--- config.mk ---
export PLATFORM = ihp-sg13g2
export DESIGN_NAME = axis_frame_receiver
export DESIGN_NICKNAME = d
export VERILOG_FILES = /design/src/rtl/ldpc_axis_pkg.sv /design/src/rtl/axis_skid_buffer.sv /design/src/rtl/axis_frame_receiver.sv
export SDC_FILE = /design/constraint.sdc
export NUM_CORES = 1
export LEC_CHECK = 0
export ABC_AREA = 1
export BUFFER_PORTS_ARGS = -buffer_cell sg13g2_buf_2
export CAP_MARGIN = 10
export CORE_ASPECT_RATIO = 1.4
export CORE_MARGIN = 20
export CORE_UTILIZATION = 35
export CTS_CLUSTER_SIZE = 8
export DETAILED_ROUTE_END_ITERATION = 8
export GPL_TIMING_DRIVEN = 0
export RECOVER_POWER = 50
export SYNTH_ARGS = -nofsm -noshare
export SYNTH_HDL_FRONTEND = slang
export SYNTH_HIERARCHICAL = 1
export SYNTH_SLANG_ARGS = --single-unit
--- constraint.sdc ---
create_clock -name aclk -period 4.3 [get_ports aclk]
set_input_delay 1.075 -clock aclk [delete_from_list [all_inputs] [get_ports aclk]]
set_output_delay 1.075 -clock aclk [all_outputs]
set_load 0.03 [all_outputs]
--- src/rtl/ldpc_axis_pkg.sv ---
// ldpc_axis_pkg: stat_err bit positions, receiver FSM states and a popcount helper
// shared by the LDPC decoder ingress/egress AXI-Stream blocks.
package ldpc_axis_pkg;
   localparam int ERR_KEEP_GAP  = 0;
   localparam int ERR_KEEP_ZERO = 1;
   localparam int ERR_OVERLEN   = 2;
   typedef enum logic [1:0] {S_IDLE, S_IN_FRAME, S_STAT} rx_state_e;
   function automatic logic [15:0] popcount(input logic [127:0] v);
      popcount = '0;
      for (int i = 0; i < 128; i++) popcount = popcount + 16'(v[i]);
   endfunction
endpackage

--- src/rtl/axis_skid_buffer.sv ---
// axis_skid_buffer: 2-entry AXI-Stream register slice with registered s_ready,
// 1-cycle latency and full throughput.
module axis_skid_buffer #(
   parameter int DATA_WIDTH = 64
) (
   input  logic                    aclk,
   input  logic                    aresetn,
   input  logic                    s_valid,
   output logic                    s_ready,
   input  logic [DATA_WIDTH-1:0]   s_data,
   input  logic [DATA_WIDTH/8-1:0] s_keep,
   input  logic                    s_last,
   output logic                    m_valid,
   input  logic                    m_ready,
   output logic [DATA_WIDTH-1:0]   m_data,
   output logic [DATA_WIDTH/8-1:0] m_keep,
   output logic                    m_last
);
   logic                    sk_valid;
   logic [DATA_WIDTH-1:0]   sk_data;
   logic [DATA_WIDTH/8-1:0] sk_keep;
   logic                    sk_last;
   logic                    in_fire, out_en;
   assign in_fire = s_valid && s_ready;
   assign out_en  = !m_valid || m_ready;
   // s_ready is only low while the skid entry is occupied, so in_fire never
   // coincides with a skid drain
   always_ff @(posedge aclk or negedge aresetn)
      if (!aresetn) begin
         s_ready  <= 1'b0;
         m_valid  <= 1'b0;
         m_data   <= '0;
         m_keep   <= '0;
         m_last   <= 1'b0;
         sk_valid <= 1'b0;
         sk_data  <= '0;
         sk_keep  <= '0;
         sk_last  <= 1'b0;
      end else if (out_en) begin
         m_valid  <= sk_valid || in_fire;
         if (sk_valid) {m_data, m_keep, m_last} <= {sk_data, sk_keep, sk_last};
         else if (in_fire) {m_data, m_keep, m_last} <= {s_data, s_keep, s_last};
         sk_valid <= 1'b0;
         s_ready  <= 1'b1;
      end else if (in_fire) begin
         {sk_data, sk_keep, sk_last} <= {s_data, s_keep, s_last};
         sk_valid <= 1'b1;
         s_ready  <= 1'b0;
      end
endmodule

--- src/rtl/axis_frame_receiver.sv ---
// axis_frame_receiver: AXIS ingress endpoint that forwards frames through a skid
// buffer, measures byte length, checks tkeep framing and emits one descriptor per frame.
module axis_frame_receiver
   import ldpc_axis_pkg::*;
#(
   parameter int DATA_WIDTH = 64,
   parameter int MAX_BYTES  = 1056,
   parameter int LEN_WIDTH  = 16
) (
   input  logic                    aclk,
   input  logic                    aresetn,
   input  logic                    s_axis_tvalid,
   output logic                    s_axis_tready,
   input  logic [DATA_WIDTH-1:0]   s_axis_tdata,
   input  logic [DATA_WIDTH/8-1:0] s_axis_tkeep,
   input  logic                    s_axis_tlast,
   output logic                    m_axis_tvalid,
   input  logic                    m_axis_tready,
   output logic [DATA_WIDTH-1:0]   m_axis_tdata,
   output logic [DATA_WIDTH/8-1:0] m_axis_tkeep,
   output logic                    m_axis_tlast,
   output logic                    stat_valid,
   input  logic                    stat_ready,
   output logic [LEN_WIDTH-1:0]    stat_len,
   output logic [2:0]              stat_err
);
   localparam int KW = DATA_WIDTH / 8;
   localparam logic [LEN_WIDTH:0] MAX_L = (LEN_WIDTH + 1)'(MAX_BYTES);
   rx_state_e            state, state_n;
   logic [LEN_WIDTH-1:0] cnt;
   logic [LEN_WIDTH:0]   sum;
   logic [2:0]           err, beat_err;
   logic                 skid_ready, in_stat, accept;
   assign in_stat       = state == S_STAT;
   assign s_axis_tready = skid_ready && !in_stat;
   assign accept        = s_axis_tvalid && s_axis_tready;
   assign sum           = {1'b0, cnt} + (LEN_WIDTH + 1)'(popcount(128'(s_axis_tkeep)));
   // contiguous LSB-aligned masks have no carry gap: k & (k+1) == 0
   assign beat_err[ERR_KEEP_GAP]  = |(s_axis_tkeep & (s_axis_tkeep + KW'(1)));
   assign beat_err[ERR_KEEP_ZERO] = s_axis_tkeep == '0;
   assign beat_err[ERR_OVERLEN]   = sum > MAX_L;
   axis_skid_buffer #(.DATA_WIDTH(DATA_WIDTH)) u_skid (
      .aclk    (aclk),
      .aresetn (aresetn),
      .s_valid (s_axis_tvalid && !in_stat),
      .s_ready (skid_ready),
      .s_data  (s_axis_tdata),
      .s_keep  (s_axis_tkeep),
      .s_last  (s_axis_tlast),
      .m_valid (m_axis_tvalid),
      .m_ready (m_axis_tready),
      .m_data  (m_axis_tdata),
      .m_keep  (m_axis_tkeep),
      .m_last  (m_axis_tlast)
   );
   always_comb begin
      state_n    = state;
      stat_valid = in_stat;
      stat_len   = in_stat ? cnt : '0;
      stat_err   = in_stat ? err : '0;
      case (state)
         S_IDLE:     if (accept) state_n = s_axis_tlast ? S_STAT : S_IN_FRAME;
         S_IN_FRAME: if (accept && s_axis_tlast) state_n = S_STAT;
         S_STAT:     if (stat_ready) state_n = S_IDLE;
         default:    state_n = S_IDLE;
      endcase
   end
   always_ff @(posedge aclk or negedge aresetn)
      if (!aresetn) begin
         state <= S_IDLE;
         cnt   <= '0;
         err   <= '0;
      end else begin
         state <= state_n;
         if (in_stat && stat_ready) begin
            cnt <= '0;
            err <= '0;
         end else if (accept) begin
            cnt <= sum[LEN_WIDTH] ? '1 : sum[LEN_WIDTH-1:0];
            err <= err | beat_err;
         end
      end
endmodule

After elaboration in Yosys (flattened, before gate mapping)
Cells that the tools add are included.

Bits in registers: 170. Bits in latches: 0. RAM bits: 0. Memory bits (read-only): 0. Input bits: 78. Output and inout port bits: 95. Memories kept: 0.

Add/subtract/negate cells: 9. Multiply operators: 0. Div/mod/pow operators: 0. $lt $le $gt $ge: 1. Eq/ne operators: 5. Shift operators: 0. Multiplexer cells: 22. Bitwise logic cells: 3. Reduce and logical (&&, ||, !) cells: 19.

Operators by type and width (count): 64-bit 2-to-1 mux (2); 16-bit 2-to-1 mux (4); 16-bit by 8-bit adder with 17-bit output (1); 17-bit by 11-bit greater-than comparator with 1-bit output, second input constant (1); 8-bit 2-to-1 mux (2); 3-bit 2-to-1 mux (3); 7-bit by 1-bit adder with 8-bit output (1); 8-bit by 1-bit adder with 8-bit output, second input constant (1); 8-bit AND (1); 8-bit zero test (1); 2-bit 2-to-1 mux (4); 8-bit OR reduction (1); 6-bit by 1-bit adder with 7-bit output (1); 5-bit by 1-bit adder with 6-bit output (1); 1-bit logical AND (6); 1-bit 2-to-1 mux (6); 2-bit inequality test, second input constant (3); 2-bit case mux with 3 select lines (1); 2-bit nonzero test (3); 4-bit by 1-bit adder with 5-bit output (1); 3-bit by 1-bit adder with 4-bit output (1); 2-bit AND reduction (2); 2-bit by 1-bit adder with 3-bit output (1); 3-bit OR (1); other kinds (8) (10).

Logic depth before layout (Yosys ltp)
Gate-level depths: netlist of run 1.

Word-level depth: 12. Depth in mapped cells: 27. Depth with buffers taken out: 26.

Hierarchy
The synthesis of run 1 kept the hierarchy.

Modules (own cells, without submodules): axis_skid_buffer (times used 1, cells each 873, area each 13544.5 sq um); axis_frame_receiver (times used 1, cells each 242, area each 2899.4 sq um).

Worst setup path before layout of run 1
No wires, ideal clock.

Path kind: input to register. From: input port s_axis_tkeep[0]. To: register cnt[2]. Library setup time: 0.117 ns. Arrival time: 3.240 ns. Required time: 4.183 ns. Path slack: 0.943 ns. Stages on the path: 21. Buffers on the path: 1. Cell sequence: xor2_1 > nand2_2 > nand3_1 > nand3_1 > and2_1 > xnor2_1 > xor2_1 > o21ai_1 > nand2_1 > nand2_2 > nand2_2 > nand2_2 > nand4_1 > nor3_2 > nand4_1 > nor3_2 > nand3_1 > buf_4 > nand2_1 > nand2_1 > nand2_1.

Word-level cells in the longest chain between the ends: 11.

RTL lines: start: declaration (RTL line axis_frame_receiver.sv:15) `input logic [DATA_WIDTH/8-1:0] s_axis_tkeep,`; 1-bit by 1-bit adder with 2-bit output (RTL line ldpc_axis_pkg.sv:10) `for (int i = 0; i < 128; i++) popcount = popcount + 16'(v[i]);`; 2-bit by 1-bit adder with 3-bit output (RTL line ldpc_axis_pkg.sv:10); 3-bit by 1-bit adder with 4-bit output (RTL line ldpc_axis_pkg.sv:10); 4-bit by 1-bit adder with 5-bit output (RTL line ldpc_axis_pkg.sv:10); 5-bit by 1-bit adder with 6-bit output (RTL line ldpc_axis_pkg.sv:10); 6-bit by 1-bit adder with 7-bit output (RTL line ldpc_axis_pkg.sv:10); 7-bit by 1-bit adder with 8-bit output (RTL line ldpc_axis_pkg.sv:10); 16-bit by 8-bit adder with 17-bit output (RTL line axis_frame_receiver.sv:37) `assign sum = {1'b0, cnt} + (LEN_WIDTH + 1)'(popcount(128'(s_axis_tkeep)));`; 16-bit 2-to-1 mux (RTL line axis_frame_receiver.sv:79) `cnt <= sum[LEN_WIDTH] ? '1 : sum[LEN_WIDTH-1:0];`; 16-bit 2-to-1 mux (RTL line axis_frame_receiver.sv:78) `end else if (accept) begin`; 16-bit 2-to-1 mux (RTL line axis_frame_receiver.sv:75) `if (in_stat && stat_ready) begin`; end signal: assignment (RTL line axis_frame_receiver.sv:79); end: declaration (RTL line axis_frame_receiver.sv:30) `logic [LEN_WIDTH-1:0] cnt;`.

Every way passes these cells. The select of a mux whose other input is x is not followed. A chain may end at the register's enable or synchronous reset.

Worst setup path after layout of run 1
From: input port s_axis_tkeep[1]. To: register cnt[2].

Same word-level chain as after synthesis.

==> metrics.txt, run 1 <==
outcome finished, violations left; failing checks max-fanout violations; H-Tree Depth 5; Least-Margin Pin Slew 0.6622 ns; Ant. Diodes 0; synth cell count leaders nand2_1, dfrbpq_1, inv_1; grt ovf 0; total power 6.735 mW; Vias/cell 5.540; Initial Util 35.50%; final worst path period share 86.94%; worst IR drop on VDD 0.005497 V; Yosys top cell area share 50.65%; Critical Path AT 4.00 ns; Hold Vio Cnt, Final 0; Crit Path Class input pin to flop; # hold bufs at CTS 0; cells along the critical path buf_2, xor2_1, nand2_2, nand3_1, nand3_1, nand2_1, nand2_2, a21oi_1, xor2_1, o21ai_1, nand2_1, nand2_2, nand2_2, nand2_2, nand4_1, nor3_2, nand4_1, nor3_2, nand3_1, buf_4, buf_1, nand2_1, nand2_1, nand2_1; std cell rows 67; root buf cell buf_8; DRC Markers 0; Syn Nets 1193; WL/cell 26.22 µm; relative slew slack 73.59%; largest net degree at the start of global routing 17; Synth area leader dfrbpq_1; Clock transition at path regs 0.03 ns; DR iter-0 viols 375; HP Class flop to flop; #FFs+latches synth 170; Die X-Extent 223.2 µm; post-route minimum period 3.738 ns; Tap Cells 0; RD Place Congestion 0.5002; critical path required time 4.56 ns; Die Span Y 296.5 µm; IO Port Bufs 172; Syn Inst Count 1115; CTS tree done; antenna violations before repair 0; antenna-violating nets left 0; top_reg_cell synth dfrbpq_1; sequential area share after synthesis 50.65%; share of layout cells above drive strength 1 20.31%; Hold WS 0.2527 ns; clock buffer count from CTS 49; Overall Global Routing Usage 7.544%; Synth Warn # 4; global-route wire length before repair 56590 µm; Unique masters post-synth 26; Max Clock Skew 0.007310 ns; clock sinks 170; CP max stage delay 0.27 ns; crit path capture type flop; Filler cells 2949; CORE AREA 0.04632 mm²; Synth Area per Inst 14.75 µm²; Peak Freq 267.5 MHz; Detail Placement HPWL 29600 µm; total negative slack 0 ns; io pins 173; Max Root-Sink Buffers 3; worst skew pair latency 0.38 ns; Final setup viols 0; 1st-pass router iterations 4; Worst path slowest cell nand4_1; max cap viols 0; top-count cell post-synth nand2_1; Final Net Count 1508; max-fanout violation count 1; startpoint types input pin; Power Dens Cells 335.2 mW/mm²; die footprint 0.06617 mm²; final wirelength 37710 µm; CP Max Fanout 8; Setup Buffers After CTS 0; max-slew violations 0; post-cts sizing count 0; synth-to-layout area growth 22.17%; RSZ-0062 raised after global routing no; Synth Cell Area 0.01644 mm²; Final Util 43.37%; synth top area cells dfrbpq_1, nand2_1, nand2_2; vias in the first global route 8079; Via Count 7966; Leak 1746 nW
[per-layer routing]
metal / up-vias / track usage, % / wire, µm
Metal1: 4219 / - / -
Metal2: 3607 / 19.21 / 20940
Metal3: 140 / 11.53 / 15800
Metal4: 0 / 0.1165 / 973
Metal5: - / 0 / 0
[worst max-delay path: cells and delay by family]
kind | cells | cell delay (ns)
and+or+nand+nor | 17 | 1.92
buffers and inverters | 3 | 0.43
xor gates and xnor gates | 2 | 0.30
AOI/OAI and AO/OA | 2 | 0.29
[sequential cells by signal (all words and copies together), names as in the netlist]
name	count
u_skid/sk_keep	8
u_skid/m_valid	1
u_skid/m_keep	8
u_skid/m_data	64
err	3
state	2
u_skid/sk_data	64
u_skid/sk_valid	1
u_skid/s_ready	1
u_skid/sk_last	1
u_skid/m_last	1
cnt	16
[final cells by class]
cell class                 instances  area (µm²)  share of cell area, %
clock inverter                    10       54.43                 0.2710
buffer                            63        1061                  5.284
inverter                         105       575.2                  2.863
multi-input combinational        777        6459                  32.15
sequential                       170        8328                  41.46
clock buffer                      49        1504                  7.487
timing repair buffer             264        2107                  10.49
[report_power, final]
| group | internal (mW) | total [mW] | switching [mW] |
|---|---|---|---|
| registers | 3.09 | 3.31 | 0.218 |
| logic | 0.653 | 1.78 | 1.12 |
| clock network | 1.11 | 1.65 | 0.539 |
[placed cells by master, fill, tap and decap left out, drive strengths merged]
| cell type | Yosys | layout |
|---|---|---|
| nor3 | 3 | 3 |
| nand2 | 533 | 533 |
| xnor2 | 14 | 14 |
| nor2b | 7 | 7 |
| nand2b | 2 | 2 |
| a21o | 2 | 2 |
| xor2 | 4 | 4 |
| nor2 | 27 | 27 |
| nand3 | 83 | 83 |
| dfrbpq | 170 | 170 |
| nand4 | 4 | 4 |
| a21oi | 9 | 9 |
| and2 | 3 | 3 |
| inv | 105 | 115 |
| nor4 | 2 | 2 |
| buf | 63 | 376 |
| o21ai | 84 | 84 |
[through the flow]
stage	worst slack, ns	std cells	instance area, µm²
finish	0.5617	1438	20090
global route	0.2855	1438	20090
CTS	0.6013	1437	20220
detailed placement	0.2189	1378	18660
global placement	0.4265	1287	18000
floorplan	0.9427	1115	16440
[path summary, 6_finish.rpt]
check | slack (ns) | end | from | cells after the start
worst max-delay path | 0.56 | cnt[2] | s_axis_tkeep[1] | 24
worst min-delay path | 0.25 | state[0] | state[1] | 1
worst max register to register | 1.31 | cnt[2] | cnt[0] | 23
worst min register to register | 0.25 | state[0] | state[1] | 1
max in group asynchronous | 2.49 | u_skid/m_data[39] | aresetn | 5
min in group asynchronous | 1.21 | u_skid/sk_data[39] | aresetn | 3
[logic make-up after synthesis]
| family | share of synthesized area (%) |
|---|---|
| xor+xnor | 1.589 |
| simple gates | 32.44 |
| flops | 50.65 |
| compound gates | 5.318 |
| buf+inv | 10.01 |
Note: power is estimated with default switching activity, not from simulation.
==> inputs of run 2 (changes only) <==
--- a/config.mk
+++ b/config.mk
@@ -11,6 +11,7 @@
 export CORE_ASPECT_RATIO = 1.4
 export CORE_MARGIN = 20
 export CORE_UTILIZATION = 35
+export CTS_BUF_LIST = sg13g2_buf_8
 export CTS_CLUSTER_SIZE = 8
 export DETAILED_ROUTE_END_ITERATION = 8
 export GPL_TIMING_DRIVEN = 0
==> run 2 against run 1 <==
  * The flow still finishes with violations (max-fanout violations)
  * First-iteration DRC count rose by 4.0%
  * Design area fell by 1.8%
  * Clock power shrank 19%
  * Critical path depth unchanged
  * Register-to-register slack is essentially flat
  * Hold slack worse by 0.0032 ns
  * Global-route usage is essentially flat
  * Via count rose by 0.16%
  * Critical endpoint is now cnt[9]
==> metrics.txt, run 2 (synthesis results as in run 1) <==
worst IR drop on VDD 0.004697 V (-15%); Final setup viols 0 (unchanged); Seq pwr share 51.6% (+2.5 points); reg-to-reg setup timing slack 1.31 ns (about the same); failing checks max-fanout violations; Power Dens Cells 324.8 mW/mm² (-3.1%); Least-Margin Pin Slew 0.6984 ns (+0.03621 ns); cells along the critical path buf_2, xor2_1, nand2_2, nand3_1, nand3_1, nand2_1, nand2_2, a21oi_1, xor2_1, o21ai_1, nand2_1, nand2_2, nand2_2, nand2_2, nand4_1, nor3_2, nand4_1, nor3_2, nand3_1, buf_4, buf_1, nand2_1, nand2_1, nand2_1; CP max stage delay 0.27 ns (about the same); critical path required time 4.50 ns (-0.06 ns); synth-to-layout area growth 19.99%; antenna violations before repair 0 (unchanged); Hold Vio Cnt, Final 0 (unchanged); io pins 173 (unchanged); startpoint types input pin; Hold WS 0.2495 ns (-0.003154 ns); post-route minimum period 3.795 ns (+0.05656 ns); reg2reg start cnt[0]; Initial Util 35.50% (unchanged); Metal3 WL 15830 µm (+0.16%); Int Pwr 4.578 mW (-5.7%); grt ovf 0 (unchanged); Filler cells 2981 (+1.1%); antenna-violating nets left 0 (unchanged); root buf cell buf_8; HP Class flop to flop; critical path startpoint s_axis_tkeep[1]; Metal2 wire length 20710 µm (-1.1%); die footprint 0.06617 mm² (unchanged); total negative slack 0 ns (unchanged); reg2reg end cnt[9]; share of layout cells above drive strength 1 19.89% (-0.42 points); Critical Path AT 3.99 ns (about the same); Metal4 WL 1054 µm (+8.3%); WL/cell 26.15 µm (-0.29%); Final Net Count 1508 (unchanged); Clock transition at path regs 0.03 ns (about the same); RD Place Congestion 0.5002 (unchanged); DRC Markers 0 (unchanged); max-slew violations 0 (unchanged); hold wc startpoint state[1]; worst r2r path cells 23 (unchanged); Max Root-Sink Buffers 3 (unchanged); Die X-Extent 223.2 µm (unchanged); 1st-pass router iterations 5 (+1); CORE AREA 0.04632 mm² (unchanged); commonest cells after routing, fill and taps aside nand2_1, buf_1, dfrbpq_1; crit path capture type flop; Ant. Diodes 0 (unchanged); Setup Buffers After CTS 0 (unchanged); relative slew slack 72.15% (-1.4 points); most common cell after layout, fill and taps aside nand2_1; std cell rows 67 (unchanged); Leak 1755 nW (+0.52%); final instance area 0.01973 mm² (-1.8%); Crit Path Class input pin to flop; CP Max Fanout 8 (unchanged); vias in the first global route 8059 (-0.25%); Max Clock Skew 0.009579 ns (+0.002269 ns); final wirelength 37600 µm (-0.29%); H-Tree Depth 5 (unchanged); Worst path slowest cell nand4_1; # hold bufs at CTS 0 (unchanged); clock share of power 20.8% (-3.7 points); Vias/cell 5.549 (+0.16%); clock buffer count from CTS 49 (unchanged); Logic pwr share 27.7% (+1.3 points); clock sinks 170 (unchanged); Net Sw Frac 28.55% (+0.65 points); Via Count 7979 (+0.16%); DR iter-0 viols 390 (+4.0%); RSZ-0062 raised after global routing no; Peak Freq 263.5 MHz (-1.5%); largest net degree at the start of global routing 17 (unchanged); post-cts sizing count 0 (unchanged); outcome finished, violations left; Largest regs u_skid/m_data x64, u_skid/sk_data x64, cnt x16; Overall Global Routing Usage 7.536% (-0.0087 points); Worst Hold Path Cells 1 (unchanged); worst skew pair latency 0.32 ns (-0.06 ns); global-route wire length before repair 56410 µm (-0.32%); max cap viols 0 (unchanged); Placed Area 0.01866 mm² (unchanged); IO Port Bufs 172 (unchanged); Tap Cells 0 (unchanged); max-fanout violation count 1 (unchanged); Die Span Y 296.5 µm (unchanged); Detail Placement HPWL 29600 µm (unchanged); final worst path period share 88.25% (+1.3 points); CTS tree done; Psw 1.830 mW (-2.6%); Hold Path Sink state[0]
run 2: cell types whose count changed in the layout (fill, tap and decap cells not counted):
cell    delta
nor2_1     -1
buf_8     +16
buf_1      +7
buf_2      -7
buf_16    -16
nor2_2     +1
run 2: worst max path at each step:
| stage | end |
|---|---|
| 2_1_floorplan | cnt[2] |
| 6_report | cnt[9] |
| 3_3_place_gp | cnt[11] |
| 5_1_grt | cnt[12] |
| 4_1_cts | cnt[9] |
| 3_5_place_dp | cnt[1] |
run 2: cell type report:
cell class | instances | area, µm² | share of cell area, %
flip-flops and latches | 170 | 8328 | 42.21
multi-input cells | 777 | 6463 | 32.75
repair buffers | 264 | 2094 | 10.61
clock buffers | 49 | 1156 | 5.857
plain buffers | 63 | 1061 | 5.379
inverters | 105 | 575.2 | 2.915
clock inverters | 10 | 54.43 | 0.2759
run 2: worst max-delay path, delay by kind of cell:
kind | cells | cell delay, ns
buffers and inverters | 3 | 0.43
AND/OR/NAND/NOR | 17 | 1.90
XOR/XNOR | 2 | 0.30
AO/OA/AOI/OAI | 2 | 0.29
run 2: metrics by stage:
stage	utilization (%)	std cells	power (mW)	worst slack (ns)
finish	42.60	1438	6.410	0.5051
global route	42.60	1438	6.750	0.2543
CTS	42.91	1437	6.537	0.5479
detailed placement	40.30	1378	5.182	0.2189
global placement	38.87	1287	5.082	0.4265
floorplan	-	1115	4.488	0.9427
run 2: power by group through the flow:
stage / combinational [mW] / sequential, mW / clock [mW]
floorplan: 0.910 / 3.58 / 0
global placement: 1.76 / 3.33 / 0
detailed placement: 1.85 / 3.33 / 0
CTS: 1.86 / 3.32 / 1.35
global route: 1.96 / 3.36 / 1.42
finish: 1.77 / 3.31 / 1.33
run 2: per-layer routing:
layer	global-route usage, %	share of wire (%)	vias up
Metal1	-	-	4216
Metal2	19.21	55	3617
Metal3	11.59	42	142
Metal4	0	2.8	4
Metal5	0	0.037	-
==> inputs of run 3 (changes only) <==
--- a/config.mk
+++ b/config.mk
@@ -5,7 +5,6 @@
 export SDC_FILE = /design/constraint.sdc
 export NUM_CORES = 1
 export LEC_CHECK = 0
-export ABC_AREA = 1
 export BUFFER_PORTS_ARGS = -buffer_cell sg13g2_buf_2
 export CAP_MARGIN = 10
 export CORE_ASPECT_RATIO = 1.4
@@ -14,7 +13,6 @@
 export CTS_BUF_LIST = sg13g2_buf_8
 export CTS_CLUSTER_SIZE = 8
 export DETAILED_ROUTE_END_ITERATION = 8
-export GPL_TIMING_DRIVEN = 0
 export RECOVER_POWER = 50
 export SYNTH_ARGS = -nofsm -noshare
 export SYNTH_HDL_FRONTEND = slang
==> run 3 against run 2 <==
  * Utilization shrank 1.3 points
  * Clock-buffer cell count unchanged
  * Total power fell by 0.41%
  * Fmax up 20%
  * Sequential share of layout area up 3.7 points
  * Critical path depth is 11 lower
  * Wire length shrank 17%
  * Area after synthesis shrank 4.5%
  * Clock skew decreased by 0.0024 ns
  * Cell count is 33% lower
  * Die area shrank 3.8%
  * The run still ends with max-fanout violations unresolved
==> metrics.txt, run 3 <==
Yosys top cell area share 53.02% (+2.4 points); Max Clock Skew 0.007130 ns (-0.002449 ns); RSZ-0062 raised after global routing no; commonest cells after routing, fill and taps aside mux2_1, dfrbpq_1, buf_1; synth top area cells dfrbpq_1, mux2_1, buf_16; max-fanout violation count 1 (unchanged); worst IR drop on VDD 0.007523 V (+60%); Setup Buffers After CTS 0 (unchanged); outcome finished, violations left; final wirelength 31160 µm (-17%); Peak Freq 316.1 MHz (+20%); DRC Markers 0 (unchanged); synth cell count leaders mux2_1, dfrbpq_1, and2_1; WL/cell 32.19 µm (+23%); antenna violations before repair 0 (unchanged); final instance area 0.01813 mm² (-8.1%); relative slew slack 81.76% (+9.6 points); Synth Area per Inst 22.60 µm² (+53%); max-slew violations 0 (unchanged); global-route wire length before repair 47330 µm (-16%); Overall Global Routing Usage 6.546% (-0.99 points); worst skew pair latency 0.31 ns (about the same); Hold WS 0.2669 ns (+0.01740 ns); critical path required time 4.46 ns (-0.04 ns); top_reg_cell synth dfrbpq_1; Final setup viols 0 (unchanged); Die Span Y 290.7 µm (-2.0%); Syn Nets 773 (-35%); # hold bufs at CTS 0 (unchanged); 1st-pass router iterations 4 (-1); Final Util 41.32% (-1.3 points); Detail Placement HPWL 24250 µm (-18%); antenna-violating nets left 0 (unchanged); largest net degree at the start of global routing 17 (unchanged); Initial Util 35.80% (+0.30 points); failing checks max-fanout violations; most common cell after layout, fill and taps aside mux2_1; Max Root-Sink Buffers 3 (unchanged); Die X-Extent 219.0 µm (-1.9%); share of layout cells above drive strength 1 15.81% (-4.1 points); final worst path period share 73.57% (-15 points); Vias/cell 6.278 (+13%); Via Count 6077 (-24%); vias in the first global route 6598 (-18%); Leak 1721 nW (-1.9%); Non-Filler Instances 968 (-33%); startpoint types input pin; HP Class flop to flop; sequential area share after synthesis 53.02% (+2.4 points); post-route minimum period 3.164 ns (-0.6313 ns); Ant. Diodes 0 (unchanged); top-count cell post-synth mux2_1; CORE AREA 0.04387 mm² (-5.3%); Hold Vio Cnt, Final 0 (unchanged); Tap Cells 0 (unchanged); max cap viols 0 (unchanged); clock buffer count from CTS 49 (unchanged); post-cts sizing count 0 (unchanged); DR iter-0 viols 314 (-19%); IO Port Bufs 172 (unchanged); CP Max Fanout 8 (unchanged); H-Tree Depth 5 (unchanged); Crit Path Class input pin to flop; Clock transition at path regs 0.03 ns (about the same); Critical Path AT 3.33 ns (-0.66 ns); Largest regs u_skid/m_data x64, u_skid/sk_data x64, cnt x16; std cell rows 65 (-3.0%); synth-to-layout area growth 15.42%; Unique masters post-synth 36 (+38%); crit path capture type flop; Synth area leader dfrbpq_1; Final Net Count 1038 (-31%); total negative slack 0 ns (unchanged); root buf cell buf_8; RD Place Congestion 0.5469 (+9.3%); Power Dens Cells 352.1 mW/mm² (+8.4%); clock sinks 170 (unchanged); Synth Cell Area 0.01571 mm² (-4.5%); Cell Count Post-Placement 909 (-34%); Syn Inst Count 695 (-38%); CTS tree done; die footprint 0.06367 mm² (-3.8%); Placed Area 0.01706 mm² (-8.6%); #FFs+latches synth 170 (unchanged); io pins 173 (unchanged); grt ovf 0 (unchanged); Least-Margin Pin Slew 0.4574 ns (-0.2410 ns); Synth Warn # 4 (unchanged)
## run 3: worst max-delay path: stages
cell,delay [ns]
buf_1,0.08
buf_1,0.16
buf_1,0.19
nor2_1,0.10
a221oi_1,0.20
nand4_1,0.17
xnor2_1,0.18
o21ai_1,0.13
nand4_1,0.35
a21oi_2,0.23
buf_1,0.20
nand2_1,0.10
a221oi_1,0.16
## run 3: final cells by class
class | instances | area [µm²]
fillers | 2647 | 25740
flip-flops and latches | 170 | 8328
multi-input cells | 464 | 6448
repair buffers | 259 | 2056
clock buffers | 49 | 1156
inverters | 16 | 87.09
clock inverters | 10 | 54.43
## run 3: cell families (layout without fill, tap and decap cells)
family | Yosys count | count (layout) | synth area share [%]
xor+xnor | 13 | 13 | 1.201
compound gates | 67 | 67 | 4.654
flops | 170 | 170 | 53.02
mux | 222 | 222 | 25.68
buf+inv | 61 | 334 | 5.891
simple gates | 162 | 162 | 9.553
## run 3: per-layer routing
layer | track usage, % | share of wire (%) | vias up | wire (µm)
Metal2 | 16.67 | 54 | 2798 | 16860
Metal3 | 10.19 | 44 | 105 | 13670
Metal4 | 0 | 2.0 | 0 | 626
Metal5 | 0 | 0 | - | 0
Metal1 | - | - | 3174 | -
## run 3: final timing paths
path / start / to / slack [ns] / cells past startpoint
worst max-delay path: s_axis_tkeep[0] / cnt[11] / 1.14 / 13
worst min-delay path: state[1] / state[0] / 0.27 / 1
worst max register to register: cnt[0] / cnt[11] / 1.78 / 11
worst min register to register: state[1] / state[0] / 0.27 / 1
max in group asynchronous: aresetn / u_skid/m_keep[3] / 2.22 / 5
min in group asynchronous: aresetn / u_skid/sk_data[48] / 1.07 / 1
## run 3: power breakdown
| group | switching, mW | internal (mW) |
|---|---|---|
| registers | 0.256 | 3.13 |
| logic | 0.906 | 0.776 |
| clock network | 0.477 | 0.841 |
| total | 1.64 | 4.74 |
## run 3: per-stage QoR
stage,power [mW],worst slack [ns]
after global routing,6.681,0.9106
after floorplan,4.658,1.592
final,6.384,1.136
after CTS,6.519,1.244
after detailed placement,5.188,0.9101
after global placement,5.163,1.003
